**config.mk**
```make
export PLATFORM = asap7
export DESIGN_NAME = sensor_conditioner
export DESIGN_NICKNAME = d
export VERILOG_FILES = /design/src/rtl/sensor_conditioner.sv
export SDC_FILE = /design/constraint.sdc
export NUM_CORES = 1
export LEC_CHECK = 0
export ABC_AREA = 1
export BUFFER_PORTS_ARGS = -buffer_cell BUFx4_ASAP7_75t_R
export CAP_MARGIN = 40
export CORE_MARGIN = 1
export CORE_UTILIZATION = 55
export CORNER = BC
export CTS_BUF_LIST = BUFx4_ASAP7_75t_R BUFx8_ASAP7_75t_R
export DETAILED_ROUTE_END_ITERATION = 10
export GPL_TIMING_DRIVEN = 0
export PLACE_DENSITY = 0.74
export SETUP_SLACK_MARGIN = 15.0
export SYNTH_ARGS = -nofsm -noshare
export SYNTH_HDL_FRONTEND = slang
export SYNTH_SLANG_ARGS = --single-unit
```
**constraint.sdc**
```tcl
# times in ps, capacitances in fF
create_clock -name clk -period 461 [get_ports clk]
set_input_delay 92.2 -clock clk [delete_from_list [all_inputs] [get_ports clk]]
set_output_delay 92.2 -clock clk [all_outputs]
set_load 10 [all_outputs]
```
**src/rtl/sensor_conditioner.sv**
```systemverilog
`default_nettype none
// ============================================================================
//  Module   : sensor_conditioner
//  Purpose  : Synchronises, debounces and qualifies three line-follower
//             optical sensors. Provides a warm-up valid flag, a one-cycle
//             change strobe and a "line lost" flag for the robot controller.
//  Revision : 1.0 - initial release
// ============================================================================
module sensor_conditioner #(
    parameter int         DEBOUNCE_CYCLES = 100000,
    parameter int         LOST_CYCLES     = 5000000,
    parameter logic [2:0] LOST_PATTERN    = 3'b000
) (
    input  logic clk,
    input  logic reset,
    input  logic sensor_l_raw,
    input  logic sensor_m_raw,
    input  logic sensor_r_raw,
    output logic sensor_l,
    output logic sensor_m,
    output logic sensor_r,
    output logic sensors_valid,
    output logic sensors_changed,
    output logic line_lost
);

    // Debounce counters only ever need to reach DEBOUNCE_CYCLES-1.
    localparam int c_DB_W   = $clog2(DEBOUNCE_CYCLES);
    // Warm-up counter must hold DEBOUNCE_CYCLES+1 (the value seen on the
    // edge that raises sensors_valid).
    localparam int c_WARM_W = $clog2(DEBOUNCE_CYCLES + 2);
    localparam int c_LOST_W = $clog2(LOST_CYCLES + 1);

    localparam logic [c_DB_W-1:0]   c_DB_LAST   = c_DB_W'(DEBOUNCE_CYCLES - 1);
    localparam logic [c_WARM_W-1:0] c_WARM_LAST = c_WARM_W'(DEBOUNCE_CYCLES + 1);
    localparam logic [c_LOST_W-1:0] c_LOST_MAX  = c_LOST_W'(LOST_CYCLES);

    // Bit order everywhere is {l, m, r}.
    logic [2:0]          w_raw;
    logic [2:0]          sync1_q;
    logic [2:0]          sync2_q;
    logic [2:0]          db_q;
    logic [2:0]          db_d;
    logic [c_DB_W-1:0]   db_cnt_q [3];
    logic [c_DB_W-1:0]   db_cnt_d [3];
    logic [c_WARM_W-1:0] warm_cnt_q;
    logic [c_WARM_W-1:0] warm_cnt_d;
    logic                valid_q;
    logic                valid_d;
    logic                changed_q;
    logic                changed_d;
    logic [c_LOST_W-1:0] lost_cnt_q;
    logic [c_LOST_W-1:0] lost_cnt_d;
    logic                lost_q;
    logic                lost_d;
    logic                w_any_update;

    assign w_raw = {sensor_l_raw, sensor_m_raw, sensor_r_raw};

    // Two-flop synchroniser; the raw pins are used nowhere else.
    always_ff @(posedge clk) begin
        if (reset) begin
            sync1_q <= 3'b000;
            sync2_q <= 3'b000;
        end else begin
            sync1_q <= w_raw;
            sync2_q <= sync1_q;
        end
    end

    // Per-channel debounce: count consecutive disagreeing cycles, adopt the
    // synchronised level once the run reaches DEBOUNCE_CYCLES.
    always_comb begin
        db_d = db_q;
        for (int i = 0; i < 3; i++) begin
            db_cnt_d[i] = '0;
            if (sync2_q[i] != db_q[i]) begin
                if (db_cnt_q[i] == c_DB_LAST) begin
                    db_d[i]     = sync2_q[i];
                    db_cnt_d[i] = '0;
                end else begin
                    db_cnt_d[i] = db_cnt_q[i] + c_DB_W'(1);
                end
            end
        end
    end

    assign w_any_update = |(db_d ^ db_q);

    // Warm-up counter freezes once valid; the strobe is suppressed until the
    // cycle in which valid itself becomes visible.
    always_comb begin
        warm_cnt_d = warm_cnt_q;
        valid_d    = valid_q;
        if (!valid_q) begin
            warm_cnt_d = warm_cnt_q + c_WARM_W'(1);
            if (warm_cnt_q == c_WARM_LAST) begin
                valid_d = 1'b1;
            end
        end
        changed_d = valid_d & w_any_update;
    end

    // Lost tracking: saturating count of valid cycles spent on the lost
    // pattern; leaving the pattern clears both the count and the flag on the
    // same edge the new vector appears.
    always_comb begin
        lost_cnt_d = lost_cnt_q;
        lost_d     = 1'b0;
        if (db_d != LOST_PATTERN) begin
            lost_cnt_d = '0;
        end else begin
            if (valid_q && (db_q == LOST_PATTERN) && (lost_cnt_q != c_LOST_MAX)) begin
                lost_cnt_d = lost_cnt_q + c_LOST_W'(1);
            end
            lost_d = (lost_cnt_d == c_LOST_MAX);
        end
    end

    // State registers for debouncers, warm-up, strobe and lost tracking.
    always_ff @(posedge clk) begin
        if (reset) begin
            db_q       <= 3'b000;
            warm_cnt_q <= '0;
            valid_q    <= 1'b0;
            changed_q  <= 1'b0;
            lost_cnt_q <= '0;
            lost_q     <= 1'b0;
            for (int i = 0; i < 3; i++) begin
                db_cnt_q[i] <= '0;
            end
        end else begin
            db_q       <= db_d;
            warm_cnt_q <= warm_cnt_d;
            valid_q    <= valid_d;
            changed_q  <= changed_d;
            lost_cnt_q <= lost_cnt_d;
            lost_q     <= lost_d;
            for (int i = 0; i < 3; i++) begin
                db_cnt_q[i] <= db_cnt_d[i];
            end
        end
    end

    assign sensor_l        = db_q[2];
    assign sensor_m        = db_q[1];
    assign sensor_r        = db_q[0];
    assign sensors_valid   = valid_q;
    assign sensors_changed = changed_q;
    assign line_lost       = lost_q;

endmodule
`default_nettype wire
```
==> flow_summary_export.csv, run 1 <==
group,metric,value,unit
timing,fin_crit,260,ps
logic_synthesis,ys.flop_type,"DFFHQNx1",
critical_path,setup.worst_path.class,"register to register",
routing,vias,5269,
grt,track_usage,7.93,%
logic_synthesis,syn_nets,699,
routing,wl_m2,526,um
clock_network,cts.clk_slew.worst_paths,22,ps
grt,grt-ovfl-total,0,
final_layout,drive_gt1_share,17.1,%
grt,grt_pass1_wl,2170,um
timing,setup_violations,0,
final_layout,final_common_cell,"INVx1",
logic_synthesis,ys_seq_elements,103,
logic_synthesis,synth_cell_type_count,32,
critical_path,required,504,ps
clock_network,htree_levels,3,
logic_synthesis,synth_cells,694,
clock_network,clock-root-buffer,"BUFx4",
power_and_ir_drop,power,531,uW
floorplanning,start_util,55.9,%
power_and_ir_drop,combPwrFrac,2.7,%
timing,hold_viol,0,
final_layout,layout_common_cells,"105 x INVx1, 103 x DFFHQNx1, 100 x NAND2x1, 89 x NOR2x1, 80 x AND3x1",
critical_path,path_max_fanout,10,
power_and_ir_drop,p_int,405,uW
routing,wl_per_cell,1.57,um
timing,finalClockSkew,3.49,ps
logic_synthesis,async_flop_share,0,%
clock_network,clk_latency,50,ps
final_layout,syn2layout_area_growth,6.35,%
power_and_ir_drop,leakagePower,0.0543,uW
logic_synthesis,syn_avg_cell_area,0.119,sq um
routing,ant_nets,0,
routing,dr_wl_m3,662,um
placement,dp_hpwl,994,um
logic_synthesis,yosysSeqAreaShare,36.2,%
logic_synthesis,ys_top_cells_by_area,"DFFHQNx1 36%, NAND2x1 11%, NOR2x1 9.4%, AND3x1 8.4%, INVx1 5.5%",
timing,timing.hold.ws,30.8,ps
clock_network,cts_tree,"built",
grt,grt_max_degree,17,
floorplanning,io_pins,11,
timing,maxSlewHeadroom,77.0,%
timing,worst_pin_slew,73.5,ps
routing,drt_wl_total,1270,um
final_layout,fin_util,59.4,%
placement,portBuffers,9,
routing,first_pass_iters,2,
floorplanning,dieHeight,14.3,um
final_layout,final_cells,809,
critical_path,reg2reg_to,"line_lost$_SDFF_PP0_",
outcome,outcome,"finished clean",
placement,place_congestion,0.552,
routing,drc_errors,0,
logic_synthesis,yosysTopAreaCell,"DFFHQNx1",
worst_hold_path,hp-class,"register to register",
grt,grt_pass1_vias,5013,
floorplanning,die-area,204,sq um
logic_synthesis,synth.top_cell.area_share,36.2,%
power_and_ir_drop,p_sw,126,uW
timing,rsz0062_at_grt,"false",
job,maxCapViolations,0,
critical_path,rr_worst_depth,12,
clock_network,cts_setup_buffers,0,
critical_path,crit_path_end_kind,"register",
floorplanning,rows,45,
critical_path,worst_ep_arrival_time,303,ps
critical_path,worstSetupStartpointType,"register",
critical_path,r2r_slack,201,ps
final_layout,antenna_cells,0,
power_and_ir_drop,switching_share,23.7,%
power_and_ir_drop,power.share.clock,33.7,%
timing,tns,0,ps
power_and_ir_drop,vdd_drop_max,2.25,mV
power_and_ir_drop,p_per_area,6020,nW/um^2
logic_synthesis,ys.warnings.count,2,
final_layout,fin_nets,719,
worst_hold_path,hold_path_depth,1,
routing,m4_length,66,um
routing,vias_per_cell,6.51,
power_and_ir_drop,seq_power_share,63.6,%
clock_network,cts_sinks,103,
clock_network,post_cts_resized,0,
floorplanning,core-area,148,sq um
routing,drt-initial-drc-count,88,
placement,post-place-cells,793,
timing,slew_viol_final,0,
clock_network,cts_made_buffers,9,
timing,fin_crit_sh,56.5,%
critical_path,worstReg2RegStart,"lost_cnt_q[14]$_SDFF_PP0_",
logic_synthesis,syn-cell-area,82.9,sq um
critical_path,startpoint,"lost_cnt_q[14]$_SDFF_PP0_",
critical_path,crit_path_end,"line_lost$_SDFF_PP0_",
floorplanning,die_w,14.3,um
clock_network,holdBufCountCts,0,
clock_network,clockBufferDepth,2,
timing,fmax,3.84,GHz
[synthesized netlist by cell type, types with 6 or more instances]
| cell type | number |
|---|---|
| AND4x1 | 6 |
| DFFHQNx1 | 103 |
| AO21x1 | 25 |
| NAND3x1 | 22 |
| OR4x1 | 8 |
| OA21x2 | 9 |
| OAI21x1 | 15 |
| AND2x2 | 39 |
| NOR2x1 | 89 |
| BUFx2 | 6 |
| XOR2x2 | 14 |
| AND3x1 | 80 |
| INVx2 | 6 |
| NAND2x1 | 100 |
| AND5x1 | 7 |
| INVx1 | 105 |
| AOI21x1 | 23 |
[cell type report]
cell class | instances | area (sq um)
Fill cell | 788 | 60.1
Multi-Input combinational cell | 464 | 46.2
Sequential cell | 103 | 30.0
Inverter | 113 | 5.12
Tap cell | 90 | 2.62
Buffer | 14 | 1.49
Clock buffer | 11 | 1.12
Timing Repair Buffer | 9 | 0.919
Clock inverter | 5 | 0.598
[sequential cells by signal, summed over array words and instances, names as in the netlist]
signal	flops
sync2_q	3
db_cnt_q	51
sensors_changed	1
lost_cnt_q	23
warm_cnt_q	17
sensors_valid	1
line_lost	1
sync1_q	3
db_q	3
[through the flow]
step | instance area [sq um] | worst slack [ps]
final | 88.2 | 201
after floorplan | 82.9 | 211
after global placement | 86.4 | 200
after CTS | 88.2 | 202
after detailed placement | 86.4 | 200
after global routing | 88.2 | 191
[critical path, stage by stage (launching register included)]
cell,delay (ps)
DFFHQNx1,58
INVx2,12
NAND2x1,11
NOR2x1,9
NAND2x1,12
NOR2x1,12
AOI21x1,37
BUFx6f,27
AND3x1,26
NAND3x1,13
AOI21x1,13
NAND3x1,11
NOR2x2,8
[kinds of logic (layout without fill, tap and decap cells)]
kind of cell / Yosys count / count (layout) / share of synthesized area (%)
simple gates: 376 / 376 / 43.7
xor+xnor: 14 / 14 / 2.71
flops: 103 / 103 / 36.2
buf+inv: 127 / 152 / 7.97
compound gates: 74 / 74 / 9.41
[worst min path at each step]
stage / slack (ps) / startpoint / endpoint
after detailed placement: 33 / sync1_q[1]$_SDFF_PP0_ / sync2_q[1]$_SDFF_PP0_
after floorplan: 33 / sync1_q[0]$_SDFF_PP0_ / sync2_q[0]$_SDFF_PP0_
after global routing: 32 / sync1_q[1]$_SDFF_PP0_ / sync2_q[1]$_SDFF_PP0_
after CTS: 31 / sync1_q[1]$_SDFF_PP0_ / sync2_q[1]$_SDFF_PP0_
after global placement: 33 / sync1_q[0]$_SDFF_PP0_ / sync2_q[0]$_SDFF_PP0_
final: 31 / sync1_q[1]$_SDFF_PP0_ / sync2_q[1]$_SDFF_PP0_
[power by group through the flow]
stage	clock network, uW	logic, uW	registers [uW]
after detailed placement	0	14.5	352
after floorplan	0	11.9	351
final	179	14.4	338
after global placement	0	14.4	352
after CTS	181	14.5	338
after global routing	190	15.1	338
[layer usage]
| layer | global-route usage, % | share of wire (%) | up-vias |
|---|---|---|---|
| M1 | - | - | 2251 |
| M2 | 17.1 | 41 | 2829 |
| M3 | 17.0 | 52 | 168 |
| M4 | 2.37 | 5.2 | 21 |
| M5 | 1.79 | 1.3 | 0 |
| M6 | 0 | 0 | 0 |
| M7 | 0 | 0 | - |
Power figures use the tool's default switching activity.
==> run 2: changes to the inputs <==
Settings changed: ABC_AREA 1 to 0, PLACE_DENSITY 0.74 to 0.76.
Clock period 461 ps to 232 ps, I/O delays scaled along.
==> run 2 against run 1 <==
The run now ends with setup timing unresolved. Setup slack lost 230 ps. Synthesized area shrank 20%. Clock skew is essentially flat. Final cell count shrank 16%. Sequential share of layout area grew 2.9 points. Clock power grew 99%. Clock-buffer cell count grew 1. Critical path depth shrank 5. First-iteration DRC count shrank 22%. Maximum frequency shrank 0.38%. Sequential power grew 99%. Combinational power grew to 2.8 times the previous value. Highest routed layer unchanged.
==> flow_summary_export.csv, run 2 <==
group,metric,value,unit
timing,maxSlewHeadroom,85.2,%
critical_path,worstSetupStartpointType,"register",
final_layout,finish.instance_area,81.5,sq um
final_layout,antenna_cells,0,
routing,drt_wl_total,1110,um
logic_synthesis,syn_nets,489,
worst_hold_path,holdPathEnd,"sync1_q[1]$_SDFF_PP0_",
grt,grt_pass1_vias,4179,
logic_synthesis,syn-cell-area,65.9,sq um
final_layout,reg_top3,"db_cnt_q (51), lost_cnt_q (23), warm_cnt_q (17)",
logic_synthesis,ys.warnings.count,2,
critical_path,setup.worst_path.class,"register to register",
final_layout,layout_common_cells,"99 x DFFHQNx1, 77 x BUFx3, 65 x AND3x1, 43 x NAND2x1, 35 x OR3x1",
logic_synthesis,synth.top_cell.area_share,45.5,%
critical_path,path_max_fanout,4,
outcome,outcome,"complete, but fails checks",
clock_network,cts.clk_slew.worst_paths,22,ps
final_layout,drive_gt1_share,39.6,%
routing,first_pass_iters,2,
grt,grt_max_degree,16,
floorplanning,die_w,12.9,um
timing,slew_viol_final,0,
worst_hold_path,hp-class,"input pin to register",
clock_network,cts_tree,"built",
timing,worst_pin_slew,47.5,ps
timing,tns,-326,ps
routing,ant_nets,0,
placement,portBuffers,10,
timing,setup_ws,-29.3,ps
final_layout,final_common_cell,"DFFHQNx1",
timing,setup_violations,31,
outcome,failed_checks,"setup timing",
critical_path,path_buf_inv,0,
routing,drt-initial-drc-count,69,
logic_synthesis,synthMostInstantiatedCell,"DFFHQNx1",
critical_path,worst_ep_arrival_time,302,ps
grt,track_usage,8.07,%
critical_path,reg2reg_to,"line_lost$_SDFF_PP0_",
power_and_ir_drop,leakagePower,0.0602,uW
floorplanning,dieHeight,12.9,um
final_layout,fin_nets,601,
critical_path,crit_path_end_kind,"register",
final_layout,regMostFlops,"db_cnt_q",
routing,vias,4556,
timing,fmax,3.83,GHz
floorplanning,io_pins,11,
critical_path,cp_cell_sequence,"OR5x1, OR4x1, OR3x1, OR4x1, XNOR2x2, AND5x1, AND4x1",
critical_path,worstReg2RegStart,"lost_cnt_q[0]$_SDFF_PP0_",
clock_network,htree_levels,3,
placement,post-place-cells,574,
timing,finalClockSkew,3.45,ps
clock_network,cts_sinks,103,
logic_synthesis,ys_top_cells_by_area,"DFFHQNx1 46%, AND3x1 8.8%, NAND2x1 5.8%, OR3x1 5.3%, AND2x2 4.2%",
routing,wl_per_cell,1.63,um
worst_hold_path,hp-start,"sensor_m_raw",
routing,m4_length,69,um
placement,dp_hpwl,666,um
critical_path,critPathMostFrequentCell,"OR4x1",
floorplanning,start_util,56.0,%
timing,fin_crit,261,ps
clock_network,clockBufferDepth,2,
placement,placed_area,70.1,sq um
critical_path,cp_top_family,"simple AND/OR/NAND/NOR gates",
logic_synthesis,yosysTopAreaCell,"DFFHQNx1",
logic_synthesis,async_flop_share,0,%
floorplanning,core-area,118,sq um
clock_network,cts_made_buffers,9,
logic_synthesis,ys_seq_elements,103,
routing,dr_wl_m3,575,um
clock_network,clk_latency,49,ps
logic_synthesis,synth_cell_type_count,23,
grt,grt_pass1_wl,1790,um
final_layout,syn2layout_area_growth,23.6,%
routing,drc_errors,0,
logic_synthesis,synthTopCellsByCount,"103 x DFFHQNx1, 66 x AND3x1, 44 x NAND2x1, 40 x OR3x1, 34 x INVx1",
job,maxCapViolations,0,
floorplanning,die-area,168,sq um
floorplanning,rows,40,
critical_path,cp_slowest_cell,"DFFHQNx1",
timing,rsz0062_at_grt,"true",
clock_network,clock-root-buffer,"BUFx4",
timing,fin_crit_sh,113,%
final_layout,final_cells,681,
timing,hold_viol,0,
critical_path,required,273,ps
routing,vias_per_cell,6.69,
final_layout,largest_reg_flops,51,
placement,pre_cts_ws,-57.3,ps
power_and_ir_drop,vdd_drop_max,6.91,mV
logic_synthesis,syn_avg_cell_area,0.136,sq um
critical_path,rr_worst_depth,7,
grt,grt-ovfl-total,0,
power_and_ir_drop,power,1070,uW
final_layout,fill_cells,520,
power_and_ir_drop,p_per_area,13100,nW/um^2
logic_synthesis,synth_cells,484,
placement,place_congestion,0.510,
worst_hold_path,hold_path_depth,2,
critical_path,cpPeakStageDelay,47,ps
routing,wl_m2,444,um
logic_synthesis,yosysSeqAreaShare,45.5,%
logic_synthesis,ys.flop_type,"DFFHQNx1",
critical_path,r2r_slack,-29,ps
## run 2: cell types whose count changed after synthesis, moves of 18 or more
cell and delta:
NAND2x1 -56, NAND3x1 -21, AOI21x1 -23, NOR2x1 -65
OR3x1 +38, AO21x1 -18, OR2x2 +20, INVx1 -71
## run 2: logic make-up after synthesis
logic type,share of synthesized area (%)
compound gates,4.22
flops,45.5
buf+inv,3.34
xor+xnor,8.09
simple gates,38.8
## run 2: repair_timing
| action | in CTS | in global routing |
|---|---|---|
| gates cloned | 2 | 1 |
| setup endpoints to repair | 44 | 56 |
| pin swaps | 41 | 43 |
| resized for setup | 24 | 19 |
| hold buffers | 0 | 0 |
| setup buffers | 62 | 26 |
## run 2: how the worst max path moves through the flow
stage | from | cells past startpoint | to | slack, ps
6_report | lost_cnt_q[0]$_SDFF_PP0_ | 7 | line_lost$_SDFF_PP0_ | -29
5_1_grt | lost_cnt_q[0]$_SDFF_PP0_ | 7 | line_lost$_SDFF_PP0_ | -36
4_1_cts | lost_cnt_q[1]$_SDFF_PP0_ | 7 | line_lost$_SDFF_PP0_ | -29
3_5_place_dp | db_cnt_q[0][35]$_SDFF_PP0_ | 8 | db_cnt_q[0][50]$_SDFF_PP0_ | -57
3_3_place_gp | db_cnt_q[0][34]$_SDFF_PP0_ | 8 | db_cnt_q[0][50]$_SDFF_PP0_ | -54
2_1_floorplan | sensors_valid$_SDFF_PP0_ | 8 | warm_cnt_q[13]$_SDFFE_PP0N_ | -47
## run 2: area by class of cell
class                           instances  area, sq um  share of cell area, %
Sequential cell                       103         30.1                   36.9
Clock buffer                           12         1.30                   1.59
Clock inverter                          4        0.248                  0.304
Tap cell                               80         2.33                   2.86
Multi-Input combinational cell        337         34.9                   42.8
Inverter                               35         1.62                   1.99
Buffer                                  9         1.14                   1.40
Timing Repair Buffer                  101         9.86                   12.1
## run 2: through the flow
stage	utilization (%)	hold slack [ps]
final	69.2	12.5
after global routing	69.2	9.08
after CTS	66.2	11.4
after detailed placement	59.5	33.1
after global placement	59.5	33.0
after floorplan	-	32.8
## run 2: where the power goes
part	internal, uW	switching (uW)
combinational	22.5	18.2
clock	139	217
sequential	668	3.67
## run 2: layer usage
layer  GRT usage, %  part of all wire (%)  up-vias
M1                -                     -     1871
M2             18.3                    40     2471
M3             16.7                    52      197
M4             1.79                   6.2       17
M5             2.64                   1.9        0
M6                0                     0        0
M7                0                     0        -
==> run 3: changes to the inputs <==
Settings changed: RECOVER_POWER from default to 25, SLEW_MARGIN from default to 20.
==> run 3 against run 2 <==
The run still ends with setup timing unresolved. Sequential power about the same. Hold slack about the same. Sequential share of layout area up 0.079 points. Clock power about the same.
==> flow_summary_export.csv, run 3 (synthesis results as in run 2) <==
group,metric,value,unit
outcome,outcome,"complete, but fails checks",
outcome,failed_checks,"setup timing",
placement,post-place-cells,574,
routing,drt_wl_total,1110,um
final_layout,fill_cells,523,
floorplanning,start_util,56.0,%
job,maxCapViolations,0,
timing,rsz0062_at_grt,"true",
timing,hold_viol,0,
timing,finalClockSkew,3.50,ps
final_layout,drive_gt1_share,39.4,%
routing,dr_wl_m3,576,um
clock_network,htree_levels,3,
routing,drt-initial-drc-count,69,
power_and_ir_drop,vdd_drop_max,6.91,mV
floorplanning,die_w,12.9,um
critical_path,critPathMostFrequentCell,"OR4x1",
routing,drc_errors,0,
final_layout,largest_reg_flops,51,
clock_network,cts_sinks,103,
critical_path,cpPeakStageDelay,46,ps
critical_path,r2r_slack,-29,ps
critical_path,required,273,ps
timing,fin_crit_sh,112,%
floorplanning,core-area,118,sq um
grt,grt-ovfl-total,0,
timing,setup_ws,-28.6,ps
critical_path,cp_cell_sequence,"OR5x1, OR4x1, OR3x1, OR4x1, XNOR2x2, AND5x1, AND4x1",
worst_hold_path,hp-class,"input pin to register",
clock_network,cts_made_buffers,9,
final_layout,regMostFlops,"db_cnt_q",
clock_network,cts.clk_slew.worst_paths,22,ps
routing,top_layer_used,"M5",
grt,grt_pass1_vias,4179,
clock_network,cts_tree,"built",
placement,dp_hpwl,666,um
timing,tns,-325,ps
routing,vias,4537,
critical_path,path_max_fanout,4,
timing,fmax,3.84,GHz
timing,fin_crit,261,ps
critical_path,startpoint,"lost_cnt_q[0]$_SDFF_PP0_",
critical_path,worstReg2RegStart,"lost_cnt_q[0]$_SDFF_PP0_",
clock_network,holdBufCountCts,0,
clock_network,clockBufferDepth,2,
final_layout,antenna_cells,0,
routing,m4_length,64,um
final_layout,multiInputGateArea,34.9,sq um
critical_path,cp_top_family,"simple AND/OR/NAND/NOR gates",
power_and_ir_drop,leakagePower,0.0597,uW
worst_hold_path,hp-start,"sensor_m_raw",
final_layout,regArea,30.1,sq um
clock_network,clock-root-buffer,"BUFx4",
final_layout,syn2layout_area_growth,23.3,%
critical_path,cp_slowest_cell,"DFFHQNx1",
routing,ant_nets,0,
grt,grt_max_degree,16,
final_layout,layout_common_cells,"99 x DFFHQNx1, 72 x BUFx3, 65 x AND3x1, 43 x NAND2x1, 35 x OR3x1",
power_and_ir_drop,p_per_area,13100,nW/um^2
critical_path,setup.worst_path.class,"register to register",
placement,place_congestion,0.510,
floorplanning,die-area,168,sq um
final_layout,fin_nets,601,
routing,first_pass_iters,3,
critical_path,worst_ep_arrival_time,302,ps
timing,slew_viol_final,0,
timing,setup_violations,31,
final_layout,final_cells,681,
floorplanning,io_pins,11,
floorplanning,dieHeight,12.9,um
timing,worst_pin_slew,47.5,ps
timing,maxSlewHeadroom,85.1,%
final_layout,final_common_cell,"DFFHQNx1",
grt,grt_pass1_wl,1790,um
critical_path,crit_path_end_kind,"register",
grt,track_usage,8.07,%
routing,wl_per_cell,1.63,um
final_layout,reg_top3,"db_cnt_q (51), lost_cnt_q (23), warm_cnt_q (17)",
critical_path,worstSetupStartpointType,"register",
clock_network,clk_latency,50,ps
critical_path,path_buf_inv,0,
placement,portBuffers,10,
floorplanning,rows,40,
routing,wl_m2,449,um
routing,vias_per_cell,6.66,
## run 3: cell count changes in the layout (fill, tap and decap cells not counted)
cell / delta
BUFx2: +6
BUFx3: -5
BUFx6f: -1
INVx1: +1
INVx3: -1
## run 3: final cells by class
| type | instances | share of cell area (%) |
|---|---|---|
| timing repair buffer | 101 | 11.9 |
| buffer | 9 | 1.40 |
| multi-input combinational | 337 | 42.9 |
| clock inverter | 4 | 0.305 |
| sequential | 103 | 37.0 |
| clock buffer | 12 | 1.60 |
| tap | 80 | 2.87 |
| inverter | 35 | 1.95 |
## run 3: timing repair
action,4_1_cts,5_1_grt
cloned,2,1
pin swaps,41,43
setup endpoints to repair,44,56
resized for setup,24,19
setup buffers,62,26
## run 3: through the flow
stage          setup slack (ps)  instance area, sq um  util, %  total power, uW  hold slack [ps]
6_report                  -28.6                  81.3     69.0             1070             12.5
2_1_floorplan             -47.2                  66.8        -              722             32.8
3_3_place_gp              -54.2                  70.1     59.5              728             33.0
5_1_grt                   -35.5                  81.3     69.0             1090             9.08
4_1_cts                   -29.2                  78.0     66.2             1070             11.4
3_5_place_dp              -57.3                  70.1     59.5              728             33.1
## run 3: power by group
group          leakage, uW  total, uW  switching [uW]  internal (uW)
Combinational       0.0414       40.5            18.2           22.2
Sequential          0.0171        672            3.62            668
Clock              0.00114        356             217            139
Total               0.0597       1070             239            829
## run 3: path summary, 6_finish.rpt
| kind | endpoint | depth (start not counted) |
|---|---|---|
| max | line_lost$_SDFF_PP0_ | 7 |
| min | sync1_q[1]$_SDFF_PP0_ | 2 |
| max reg2reg | line_lost$_SDFF_PP0_ | 7 |
| min reg2reg | sync2_q[0]$_SDFF_PP0_ | 1 |
## run 3: routing by layer
layer  up-vias  global-route usage (%)
M7           -                       0
M6           0                       0
M5           0                    2.64
M4          17                    1.79
M3         196                    16.7
M2        2453                    18.3
M1        1871                       -
